### config.mk
export PLATFORM = asap7
export DESIGN_NAME = mmu_timer_arb
export DESIGN_NICKNAME = d
export VERILOG_FILES = /design/src/rtl/mmu_timer_arb.sv
export SDC_FILE = /design/constraint.sdc
export NUM_CORES = 1
export LEC_CHECK = 0
export BUFFER_PORTS_ARGS = -buffer_cell BUFx2_ASAP7_75t_R
export CAP_MARGIN = 15
export CORE_ASPECT_RATIO = 0.9
export CORE_MARGIN = 1.5
export CORE_UTILIZATION = 46
export CORNER = WC
export CTS_CLUSTER_SIZE = 8
export DETAILED_ROUTE_END_ITERATION = 6
export GPL_ROUTABILITY_DRIVEN = 0
export PLACE_DENSITY = 0.78
export SETUP_SLACK_MARGIN = 30.0
export SLEW_MARGIN = 20
export SYNTH_ARGS = -nofsm -noshare
export SYNTH_HDL_FRONTEND = slang
export SYNTH_SLANG_ARGS = --single-unit
### constraint.sdc
# times in ps, capacitances in fF
create_clock -name clk -period 370 [get_ports clk]
set_input_delay 18.5 -clock clk [delete_from_list [all_inputs] [get_ports clk]]
set_output_delay 18.5 -clock clk [all_outputs]
set_load 2 [all_outputs]
### src/rtl/mmu_timer_arb.sv
// mmu_timer_arb
//   Two-master arbiter and sequencer for the interval timer's single register
//   port. M0 (CPU) and M1 (DMA/debug loader) share the en/addr/rw/din/dout bus
//   with round-robin grant, one bus access per grant, and a req/done
//   handshake. Also turns the timer's level zero-count signal into a sticky
//   pending flag with an ack handshake.
//
//   Build option: define TMR_ARB_MISSCNT_EN to get a saturating count of
//   interrupts lost while pending on int_miss. Without it int_miss is 4'h0.
//
// Ports
//   clk, rst             clock, asynchronous active-high reset
//   mX_req/rw/addr/wdata master X request (held until mX_done), 1=read
//   mX_done              one-cycle pulse, access finished, mX_rdata valid
//   mX_rdata             registered read data, holds between reads
//   tmr_en/rw/addr/din   timer bus, driven only in the access cycle
//   tmr_dout             combinational read data from timer
//   tmr_int              timer zero-count level
//   int_pend, int_ack    sticky pending flag and its clear
//   int_miss             lost-interrupt count (optional)
module mmu_timer_arb #(
    parameter int DATA_W  = 24,
    parameter int ADDR_W  = 2,
    parameter int RST_PRI = 0
) (
    input  logic              clk,
    input  logic              rst,
    input  logic              m0_req,
    input  logic              m0_rw,
    input  logic [ADDR_W-1:0] m0_addr,
    input  logic [DATA_W-1:0] m0_wdata,
    output logic              m0_done,
    output logic [DATA_W-1:0] m0_rdata,
    input  logic              m1_req,
    input  logic              m1_rw,
    input  logic [ADDR_W-1:0] m1_addr,
    input  logic [DATA_W-1:0] m1_wdata,
    output logic              m1_done,
    output logic [DATA_W-1:0] m1_rdata,
    output logic              tmr_en,
    output logic              tmr_rw,
    output logic [ADDR_W-1:0] tmr_addr,
    output logic [DATA_W-1:0] tmr_din,
    input  logic [DATA_W-1:0] tmr_dout,
    input  logic              tmr_int,
    output logic              int_pend,
    input  logic              int_ack,
    output logic [3:0]        int_miss
);

    typedef enum logic [1:0] {IDLE = 2'd0, ACC = 2'd1, DONE = 2'd2} state_t;

    state_t              state, state_nx;
    logic                win;        // 0 = M0 owns the current access, 1 = M1
    logic                rr_ptr;     // master favoured on a tie
    logic                lat_rw;
    logic [ADDR_W-1:0]   lat_addr;
    logic [DATA_W-1:0]   lat_wdata;
    logic [1:0][DATA_W-1:0] rdata_q;
    logic                tmr_int_q;
    logic                pick_m1;
    logic                start;
    logic                rise;

    // M1 wins if it is alone, or on a tie when the pointer favours it.
    assign pick_m1 = m1_req & (~m0_req | rr_ptr);
    assign start   = (state == IDLE) & (m0_req | m1_req);

    // ---------------- FSM: state register ----------------
    always_ff @(posedge clk or posedge rst) begin
        if (rst) state <= IDLE;
        else     state <= state_nx;
    end

    // ---------------- FSM: next state ----------------
    always_comb begin
        state_nx = state;
        case (state)
            IDLE:    if (m0_req | m1_req) state_nx = ACC;
            ACC:     state_nx = DONE;
            DONE:    state_nx = IDLE;
            default: state_nx = IDLE;
        endcase
    end

    // ---------------- FSM: outputs ----------------
    always_comb begin
        tmr_en   = 1'b0;
        tmr_rw   = 1'b0;
        tmr_addr = '0;
        tmr_din  = '0;
        m0_done  = 1'b0;
        m1_done  = 1'b0;
        case (state)
            ACC: begin
                tmr_en   = 1'b1;
                tmr_rw   = lat_rw;
                tmr_addr = lat_addr;
                tmr_din  = lat_wdata;
            end
            DONE: begin
                m0_done = ~win;
                m1_done = win;
            end
            default: ;
        endcase
    end

    // Grant: latch the winner's request; the pointer always moves to the
    // loser (or to the idle master on a single request), i.e. ~winner.
    always_ff @(posedge clk or posedge rst) begin
        if (rst) begin
            win       <= 1'b0;
            rr_ptr    <= 1'(RST_PRI);
            lat_rw    <= 1'b0;
            lat_addr  <= '0;
            lat_wdata <= '0;
        end else if (start) begin
            win       <= pick_m1;
            rr_ptr    <= ~pick_m1;
            lat_rw    <= pick_m1 ? m1_rw    : m0_rw;
            lat_addr  <= pick_m1 ? m1_addr  : m0_addr;
            lat_wdata <= pick_m1 ? m1_wdata : m0_wdata;
        end
    end

    // Read data is captured at the end of ACC into the winner's slot only.
    always_ff @(posedge clk or posedge rst) begin
        if (rst) begin
            rdata_q <= '0;
        end else if (state == ACC && lat_rw) begin
            for (int i = 0; i < 2; i++)
                if (win == 1'(i)) rdata_q[i] <= tmr_dout;
        end
    end

    assign m0_rdata = rdata_q[0];
    assign m1_rdata = rdata_q[1];

    // ---------------- interrupt latch ----------------
    // Edge detect so a timer stuck at zero reload raises only one event.
    assign rise = tmr_int & ~tmr_int_q;

    always_ff @(posedge clk or posedge rst) begin
        if (rst) begin
            tmr_int_q <= 1'b0;
            int_pend  <= 1'b0;
        end else begin
            tmr_int_q <= tmr_int;
            if (rise)         int_pend <= 1'b1;   // a new event beats ack
            else if (int_ack) int_pend <= 1'b0;
        end
    end

`ifdef TMR_ARB_MISSCNT_EN
    logic [3:0] miss_q;

    always_ff @(posedge clk or posedge rst) begin
        if (rst) begin
            miss_q <= 4'h0;
        end else if (rise) begin
            if (int_pend && !int_ack && miss_q != 4'hF) miss_q <= miss_q + 4'h1;
        end else if (int_ack) begin
            miss_q <= 4'h0;
        end
    end

    assign int_miss = miss_q;
`else
    assign int_miss = 4'h0;
`endif

endmodule

==> summary.txt, run 1 <==
Global route
  • Gr usage total: 0.1218
  • GRT overflow: 0
  • Vias in the first global route: 5497
  • Largest net degree at the start of global routing: 49
  • First-pass GRT wire length: 2.995 mm

Timing
  • Final Skew: 8.197 ps
  • Tcrit/Tclk final: 1.040
  • Final Critical Period: 384.8 ps
  • Relative slew slack: 0.4979
  • Slew @ Worst Pin: 160.7 ps
  • Final Hold Fails: 0
  • Max-slew violations: 0
  • Fmax achieved: 2.599 GHz
  • # setup viols final: 50
  • Worst-case hold slack: 5.043 ps
  • Unrepaired setup endpoints after global routing: yes
  • Post-route setup slack: -14.76 ps

Floorplan
  • Die Span X: 14.73 um
  • Die Area: 199.6 um^2
  • FP Rows: 38
  • Starting density of the core: 0.4756
  • Core Box Area: 119.7 um^2
  • Height of the die: 13.55 um
  • IO Pins: 167

Synthesis
  • Most common cell in the netlist: INVx1
  • Seq/Total Area, Yosys: 0.5394
  • YS warnings: 1
  • Mapped Cells: 374
  • Mapped Area: 56.92 um^2
  • Post-synth ARST share: 1.000
  • Avg Cell Area, Syn: 0.1522 um^2
  • Synth area leaders: DFFASRHQNx1 54%, OR5x1 9.8%, OA21x2 8.6%, AO222x2 8.3%, INVx1 6.7%
  • Yosys cell types: 19
  • Post-synth top area share: 0.5394
  • Cell taking the most area after synthesis: DFFASRHQNx1
  • #FFs+latches synth: 81
  • Synth Flop Type: DFFASRHQNx1
  • Post-synth top cells: 87 x INVx1, 81 x DFFASRHQNx1, 48 x OA21x2, 48 x OR5x1, 34 x BUFx2

Power and ir drop
  • Maximum VDD drop: 4216 uV
  • Leak: 928.9 nW
  • Clock power share: 0.105
  • Sequential Power Share: 0.309
  • Logic pwr share: 0.585
  • Switch share: 0.3724
  • Psw: 473.6 uW
  • Cell Int Power: 797.3 uW
  • Power Dens Cells: 14260 nW/um^2

Setup path
  • Crit start category: flip-flop
  • Worst-path fanout max: 7
  • Data arrival, critical path: 366 ps
  • Worst path required time: 352 ps
  • Kind of critical path: reg2out
  • Reg2reg setup slack: -12 ps
  • CP Capture Type: output port

Final layout
  • Final nets: 848
  • Share of cells above drive strength 1: 0.5709
  • Antenna cells: 0
  • Layout fillers: 543
  • Synth-to-Final Area Change: 56.66%
  • Fin util: 0.7451

Clock tree
  • CTS sink cnt: 81
  • Deepest clock path buffer count: 2
  • CTS root buf: BUFx4
  • CTS tree: done
  • TritonCTS buffer count: 9
  • H-tree Lvls: 3
  • Clock latency at the later pin of the worst-skew pair: 94 ps
  • Clock transition at path regs: 41 ps

Detailed routing
  • Wire per inst: 2.412 um
  • Post-route ant nets: 0
  • WL M4: 372 um
  • DR vias: 5940
  • M3 WL: 958 um
  • First DRT Iteration DRCs: 189
  • Final WL: 2.038 mm
  • Vias/cell: 7.030
  • WL M2: 595 um
  • Post-route DRC: 0
  • Pre-antenna DRT Iters: 4

Hold path
  • Hold Crit Class: in2reg

Outcome
  • Outcome: finished, violations left
  • Violated checks: setup timing

Place
  • Port-buffer cells: 162
  • Final HPWL DP: 1.062 mm

Run
  • Max Cap Viol: 0
[worst max-delay path, cell delays in order, from the launching register on]
cell	delay [ps]
DFFASRHQNx1	112
INVx3	40
BUFx6f	40
AND3x1	43
BUFx3	35
[per-layer routing]
layer / share of wire / GRT usage
M6: 0 / 0
M5: 0.055 / 0.04692
M3: 0.47 / 0.2426
M4: 0.18 / 0.06317
M7: 0 / 0
M2: 0.29 / 0.2478
[cell type report]
class                      instances  area [um^2]  area share
clock buffer                      15        1.720     0.01929
clock inverter                     1      0.07290   0.0008175
inverter                          87        3.922     0.04398
multi-input combinational        172        20.08      0.2251
sequential                        81        30.71      0.3443
tap                               76        2.216     0.02485
tie                               85        3.718     0.04169
timing repair buffer             328        26.74      0.2999
[stage by stage]
stage	TNS, ps	setup slack [ps]	power [mW]	std cells	instance area, um^2
2_1_floorplan	0	15.87	0.8355	457	60.62
3_3_place_gp	0	4.081	0.9697	667	72.54
3_5_place_dp	0	0.7765	0.9761	667	72.54
4_1_cts	0	0.1082	1.223	831	87.42
5_1_grt	-955.9	-25.79	1.307	845	89.17
6_report	-287.9	-14.76	1.272	845	89.17
[flip-flops by register name, summed over array words and instances, names as in the netlist]
name	count
win	1
int_pend	1
lat_addr	2
tmr_int_q	1
rr_ptr	1
lat_wdata	24
lat_rw	1
m1_rdata	24
state	2
m0_rdata	24
[layout by cell type (no fill, tap or decap)]
master | netlist | layout
INVx3 | 0 | 4
INVx1 | 87 | 82
AND2x4 | 1 | 2
BUFx3 | 2 | 41
AO22x1 | 1 | 1
BUFx10 | 0 | 2
DFFASRHQNx1 | 81 | 81
AND4x2 | 0 | 5
OAI21x1 | 1 | 1
TIELOx1 | 1 | 4
OR5x1 | 48 | 48
TIEHIx1 | 1 | 81
BUFx4 | 0 | 10
BUFx4f | 2 | 1
BUFx6f | 4 | 16
BUFx5 | 0 | 1
AO21x1 | 2 | 2
BUFx2 | 34 | 266
BUFx12f | 0 | 5
OA211x2 | 2 | 8
OA21x2 | 48 | 48
AO222x2 | 27 | 27
AND3x1 | 29 | 29
BUFx8 | 0 | 1
INVx2 | 0 | 2
NAND2x1 | 1 | 1
[repair_timing]
| action | CTS | global route |
|---|---|---|
| resized for setup | 86 | 17 |
| pin swaps | 22 | 7 |
| setup buffers | 14 | 5 |
| hold buffers | 115 | 6 |
| gates cloned | 19 | 3 |
| endpoints found under the hold margin | 55 | 9 |
| endpoints found under the setup margin | 85 | 108 |
[cells by family (layout without fill, tap and decap cells)]
kind of cell | Yosys count | count (layout) | synth area share
buffers and inverters | 129 | 431 | 0.1278
AOI/OAI and AO/OA | 81 | 87 | 0.1806
DFF | 81 | 81 | 0.5394
and+or+nand+nor | 81 | 85 | 0.1506
other | 2 | 85 | 0.001537
[power groups by stage]
| stage | registers (mW) | logic (mW) | clock network [mW] |
|---|---|---|---|
| finish | 0.393 | 0.745 | 0.134 |
| global route | 0.397 | 0.770 | 0.141 |
| CTS | 0.391 | 0.700 | 0.133 |
| detailed placement | 0.397 | 0.579 | 0 |
| global placement | 0.395 | 0.574 | 0 |
| floorplan | 0.395 | 0.440 | 0 |
[worst paths after layout]
path,cells past startpoint,to,start
worst max-delay path,4,tmr_din[4],state[0]
worst max register to register,6,lat_wdata[7],state[0]
max in group asynchronous,6,lat_wdata[3],rst
worst min-delay path,3,m0_rdata[1],tmr_dout[1]
min in group asynchronous,5,m0_rdata[17],rst
worst min register to register,1,int_pend,tmr_int_q
No activity file was read; power rests on OpenSTA's default activity.
==> run 2, diff against run 1 <==
==> constraint.sdc (replaced) <==
# times in ps, capacitances in fF
create_clock -name clk -period 320 [get_ports clk]
set_input_delay 16 -clock clk [delete_from_list [all_inputs] [get_ports clk]]
set_output_delay 16 -clock clk [all_outputs]
set_load 2 [all_outputs]
==> summary.txt, run 2 (same netlist as run 1, synthesis figures left out) <==
Outcome
  • Outcome: finished, violations left
  • Violated checks: setup timing

Timing
  • Max-slew violations: 0
  • Final Skew: 4.769 ps
  • Slew @ Worst Pin: 108.0 ps
  • Fmax achieved: 2.623 GHz
  • Unrepaired setup endpoints after global routing: yes
  • Setup TNS: -5079 ps
  • Final Hold Fails: 0
  • Final Critical Period: 381.2 ps
  • Relative slew slack: 0.6626
  • Post-route setup slack: -61.19 ps
  • # setup viols final: 107
  • Tcrit/Tclk final: 1.191

Place
  • Port-buffer cells: 162
  • Final HPWL DP: 1.093 mm
  • Dpl ws: -6.318 ps
  • DP Area: 73.76 um^2
  • Dpl cells: 677

Setup path
  • Worst path required time: 405 ps
  • Reg2reg setup slack: -61 ps
  • R2R Path End: lat_wdata[18]
  • Crit path to: lat_wdata[18]
  • Data arrival, critical path: 466 ps
  • R2R cell count: 6
  • Critical path origin: state[0]
  • RR Startpoint: state[0]
  • CP Capture Type: flip-flop
  • Crit start category: flip-flop
  • Kind of critical path: reg2reg
  • Worst-path fanout max: 6

Detailed routing
  • Final WL: 1.928 mm
  • WL M4: 321 um
  • First DRT Iteration DRCs: 155
  • Pre-antenna DRT Iters: 4
  • Vias/cell: 6.777
  • M3 WL: 921 um
  • DR vias: 5693
  • WL M2: 593 um
  • Post-route ant nets: 0
  • Wire per inst: 2.295 um
  • Post-route DRC: 0

Floorplan
  • FP Rows: 38
  • Die Area: 199.6 um^2
  • Starting density of the core: 0.4756
  • Core Box Area: 119.7 um^2
  • IO Pins: 167
  • Die Span X: 14.73 um
  • Height of the die: 13.55 um

Final layout
  • Commonest non-fill, non-tap cell in the layout: BUFx2
  • Final Cell Area: 89.45 um^2
  • Share of cells above drive strength 1: 0.5694
  • Non-filler cells in the finished layout: 840
  • Layout fillers: 541
  • Synth-to-Final Area Change: 57.15%
  • Most frequent cells in the layout: 266 x BUFx2, 82 x INVx1, 81 x DFFASRHQNx1, 81 x TIEHIx1
  • Antenna cells: 0
  • Final nets: 843

Power and ir drop
  • Switch share: 0.3583
  • Psw: 524.2 uW
  • Sequential Power Share: 0.308
  • Clock power share: 0.117
  • Final Power: 1.463 mW
  • Maximum VDD drop: 4711 uV
  • Cell Int Power: 937.8 uW
  • Power Dens Cells: 16360 nW/um^2
  • Logic pwr share: 0.574
  • Leak: 964.1 nW

Clock tree
  • H-tree Lvls: 3
  • CTS tree: done
  • TritonCTS buffer count: 9
  • Clock latency at the later pin of the worst-skew pair: 90 ps
  • Deepest clock path buffer count: 2
  • Clock transition at path regs: 36 ps
  • CTS sink cnt: 81
  • CTS root buf: BUFx4

Global route
  • GRT overflow: 0
  • Vias in the first global route: 5339
  • Gr usage total: 0.1139
  • Largest net degree at the start of global routing: 51
  • First-pass GRT wire length: 2.848 mm

Hold path
  • Hold Crit Class: in2reg

Run
  • Max Cap Viol: 0
==> run 2: changes by cell type in the layout (fill, tap and decap cells not counted), moves of 3 or more <==
cell     previous run  this run
BUFx3              41        35
INVx3               4         1
OA211x2             8         2
BUFx8               1         4
AND4x2              5         2
BUFx6f             16        20
==> run 2: worst min-delay path by stage <==
stage                  from            to  slack, ps  depth (start not counted)
2_1_floorplan       tmr_int     tmr_int_q         -3                          0
3_3_place_gp        tmr_int     tmr_int_q         25                          1
3_5_place_dp        tmr_int     tmr_int_q         25                          1
4_1_cts        tmr_dout[22]  m0_rdata[22]        0.3                          3
5_1_grt         tmr_dout[5]   m1_rdata[5]        0.2                          3
6_report        tmr_dout[0]   m1_rdata[0]          5                          3
==> run 2: area by class of cell <==
cell class | instances | area (um^2) | area share
flip-flops and latches | 81 | 30.71 | 0.3433
inverters | 87 | 3.966 | 0.04434
clock buffers | 16 | 2.100 | 0.02347
repair buffers | 333 | 27.80 | 0.3108
multi-input cells | 162 | 18.94 | 0.2117
well taps | 76 | 2.216 | 0.02478
tie cells | 85 | 3.718 | 0.04156
==> run 2: power groups by stage <==
stage	logic [mW]	clock network, mW	registers, mW
after floorplan	0.520	0	0.457
after global placement	0.685	0	0.456
after detailed placement	0.693	0	0.458
after CTS	0.807	0.170	0.450
after global routing	0.875	0.178	0.456
final	0.840	0.171	0.451
==> run 2: metal layers <==
metal | part of all wire | up-vias | global-route usage
M4 | 0.17 | 100 | 0.05633
M7 | 0 | - | 0
M3 | 0.48 | 583 | 0.2282
M5 | 0.048 | 0 | 0.04046
M6 | 0 | 0 | 0
M1 | - | 2021 | -
M2 | 0.31 | 2989 | 0.2355
==> run 2: worst max-delay path: stages (launching register included) <==
cell	delay, ps
DFFASRHQNx1	98
BUFx3	42
BUFx6f	27
AND2x4	26
OA211x2	76
BUFx6f	42
AO222x2	61
==> run 2: repair_timing <==
item	in CTS	in global routing
hold endpoints to repair	47	2
setup buffers	9	4
gates cloned	7	5
hold buffers	121	1
gates resized for setup	74	18
pin swaps	4	8
endpoints found under the setup margin	107	108
==> run 2: metrics by stage <==
stage / hold WS [ps] / utilization
final: 4.675 / 0.7474
after global routing: 0.1660 / 0.7474
after CTS: 0.2786 / 0.7365
after detailed placement: 25.36 / 0.6164
after global placement: 24.51 / 0.6164
after floorplan: -2.857 / -
==> run 3, diff against run 2 <==
--- a/config.mk
+++ b/config.mk
@@ -5,14 +5,14 @@
 export SDC_FILE = /design/constraint.sdc
 export NUM_CORES = 1
 export LEC_CHECK = 0
-export BUFFER_PORTS_ARGS = -buffer_cell BUFx2_ASAP7_75t_R
 export CAP_MARGIN = 15
 export CORE_ASPECT_RATIO = 0.9
 export CORE_MARGIN = 1.5
-export CORE_UTILIZATION = 46
+export CORE_UTILIZATION = 57
 export CORNER = WC
 export CTS_CLUSTER_SIZE = 8
 export DETAILED_ROUTE_END_ITERATION = 6
+export DONT_BUFFER_PORTS = 1
 export GPL_ROUTABILITY_DRIVEN = 0
 export PLACE_DENSITY = 0.78
 export SETUP_SLACK_MARGIN = 30.0
==> summary.txt, run 3 (same netlist as run 1, synthesis figures left out) <==
Clock tree
  • TritonCTS buffer count: 9
  • CTS root buf: BUFx2
  • CTS sink cnt: 81
  • Clock transition at path regs: 65 ps
  • Deepest clock path buffer count: 2
  • CTS tree: done
  • H-tree Lvls: 3
  • Clock latency at the later pin of the worst-skew pair: 101 ps

Setup path
  • CP Capture Type: flip-flop
  • Worst-path fanout max: 8
  • Crit start category: flip-flop
  • RR Startpoint: state[0]
  • Critical path origin: state[0]
  • Worst path required time: 416 ps
  • Kind of critical path: reg2reg
  • Data arrival, critical path: 484 ps

Detailed routing
  • WL M2: 538 um
  • First DRT Iteration DRCs: 228
  • WL M4: 384 um
  • Post-route DRC: 0
  • Final WL: 2.265 mm
  • DR vias: 6027
  • Vias/cell: 7.688
  • Pre-antenna DRT Iters: 4
  • M3 WL: 1.111 mm
  • Wire per inst: 2.889 um
  • Post-route ant nets: 0

Outcome
  • Outcome: finished, violations left
  • Violated checks: hold timing, setup timing

Timing
  • Tcrit/Tclk final: 1.213
  • Post-route setup slack: -68.06 ps
  • Final Hold Fails: 9
  • Max-slew violations: 0
  • Final Critical Period: 388.1 ps
  • Fmax achieved: 2.577 GHz
  • Final Skew: 9.249 ps
  • Unrepaired setup endpoints after global routing: yes
  • Relative slew slack: 0.3108
  • Slew @ Worst Pin: 220.6 ps
  • Worst-case hold slack: -4.515 ps
  • # setup viols final: 108

Global route
  • First-pass GRT wire length: 2.351 mm
  • Vias in the first global route: 4367
  • Gr usage total: 0.1118
  • GRT overflow: 0
  • Largest net degree at the start of global routing: 49

Floorplan
  • Starting density of the core: 0.5919
  • FP Rows: 34
  • IO Pins: 167
  • Height of the die: 12.48 um
  • Die Span X: 13.53 um
  • Die Area: 168.9 um^2
  • Core Box Area: 96.17 um^2

Place
  • Dpl ws: 0.2333 ps
  • Final HPWL DP: 988.6 um
  • Port-buffer cells: 0
  • Dpl cells: 504

Power and ir drop
  • Maximum VDD drop: 7888 uV
  • Leak: 914.3 nW
  • Final Power: 1.384 mW
  • Power Dens Cells: 15780 nW/um^2

Hold path
  • Hold Crit Class: in2reg
  • Worst hold path startpoint: m0_wdata[9]

Final layout
  • Most frequent cells in the layout: 254 x BUFx2, 82 x INVx1, 81 x DFFASRHQNx1, 81 x TIEHIx1
  • Commonest non-fill, non-tap cell in the layout: BUFx2
  • Final nets: 798
  • Synth-to-Final Area Change: 54.12%
  • Register area: 30.71 um^2
  • Layout fillers: 257
  • Non-filler cells in the finished layout: 784
  • Antenna cells: 0
  • Fin util: 0.9122
  • Share of cells above drive strength 1: 0.5810
  • Area of the multi-input gates: 22.32 um^2

Run
  • Max Cap Viol: 0
==> run 3: cell types whose count changed in the layout (fill, tap and decap cells not counted) <==
cell     delta
AND3x1     -29
AND3x4     +29
BUFx10      -1
BUFx12f     -1
BUFx2      -12
BUFx3      -26
BUFx4       -8
BUFx4f      +1
BUFx5       +1
BUFx6f      -1
BUFx8       -4
INVx2       +1
INVx3       +3
INVx5       -1
==> run 3: cell type report <==
type | instances | share of cell area
timing repair buffer | 288 | 0.2736
multi-input combinational | 162 | 0.2544
clock buffer | 10 | 0.009806
clock inverter | 3 | 0.002493
sequential | 81 | 0.3500
inverter | 87 | 0.04471
tie | 85 | 0.04238
tap | 68 | 0.02260
==> run 3: layer usage <==
metal	vias up	part of all wire	global-route usage
M7	-	0.0035	0
M6	4	0.00044	0
M5	4	0.098	0.05753
M4	186	0.17	0.05182
M3	878	0.49	0.2137
M2	3027	0.24	0.2301
M1	1928	-	-
==> run 3: worst max-delay path, stage by stage, from the launching register on <==
cell and delay [ps]:
DFFASRHQNx1 122, BUFx3 42, AND2x4 31, OA211x2 76, BUFx6f 43, AO222x2 64
==> run 3: what timing repair did <==
item,in CTS,in global routing
setup buffers,11,3
pin swaps,3,49
cloned,9,6
endpoints found under the setup margin,108,108
hold buffers,108,131
endpoints found under the hold margin,111,30
resized for setup,68,60
==> run 3: final timing paths <==
check                                 to  slack [ps]  cells after the start
setup / recovery            lat_wdata[2]         -68                      5
hold / removal              lat_wdata[9]          -5                      4
setup reg to reg            lat_wdata[2]         -68                      5
hold reg to reg              m1_rdata[2]         117                      2
max in group asynchronous  lat_wdata[20]         217                      5
min in group asynchronous   m0_rdata[16]           4                      5
==> run 3: metrics by stage <==
step	setup TNS [ps]	area [um^2]	hold slack (ps)
after floorplan	-941.6	61.16	-2.857
after global placement	0	61.44	-2.694
after detailed placement	0	61.44	-2.685
after CTS	-3101	74.46	-73.93
after global routing	-5954	87.73	-9.171
final	-5632	87.73	-4.515
==> run 3: where the power goes <==
group | total, mW | leakage (nW) | switching (mW) | internal (mW)
Clock | 0.116 | 15.9 | 0.0799 | 0.0358
Sequential | 0.458 | 202 | 0.0451 | 0.413
Combinational | 0.810 | 697 | 0.435 | 0.375
Total | 1.38 | 914 | 0.560 | 0.823
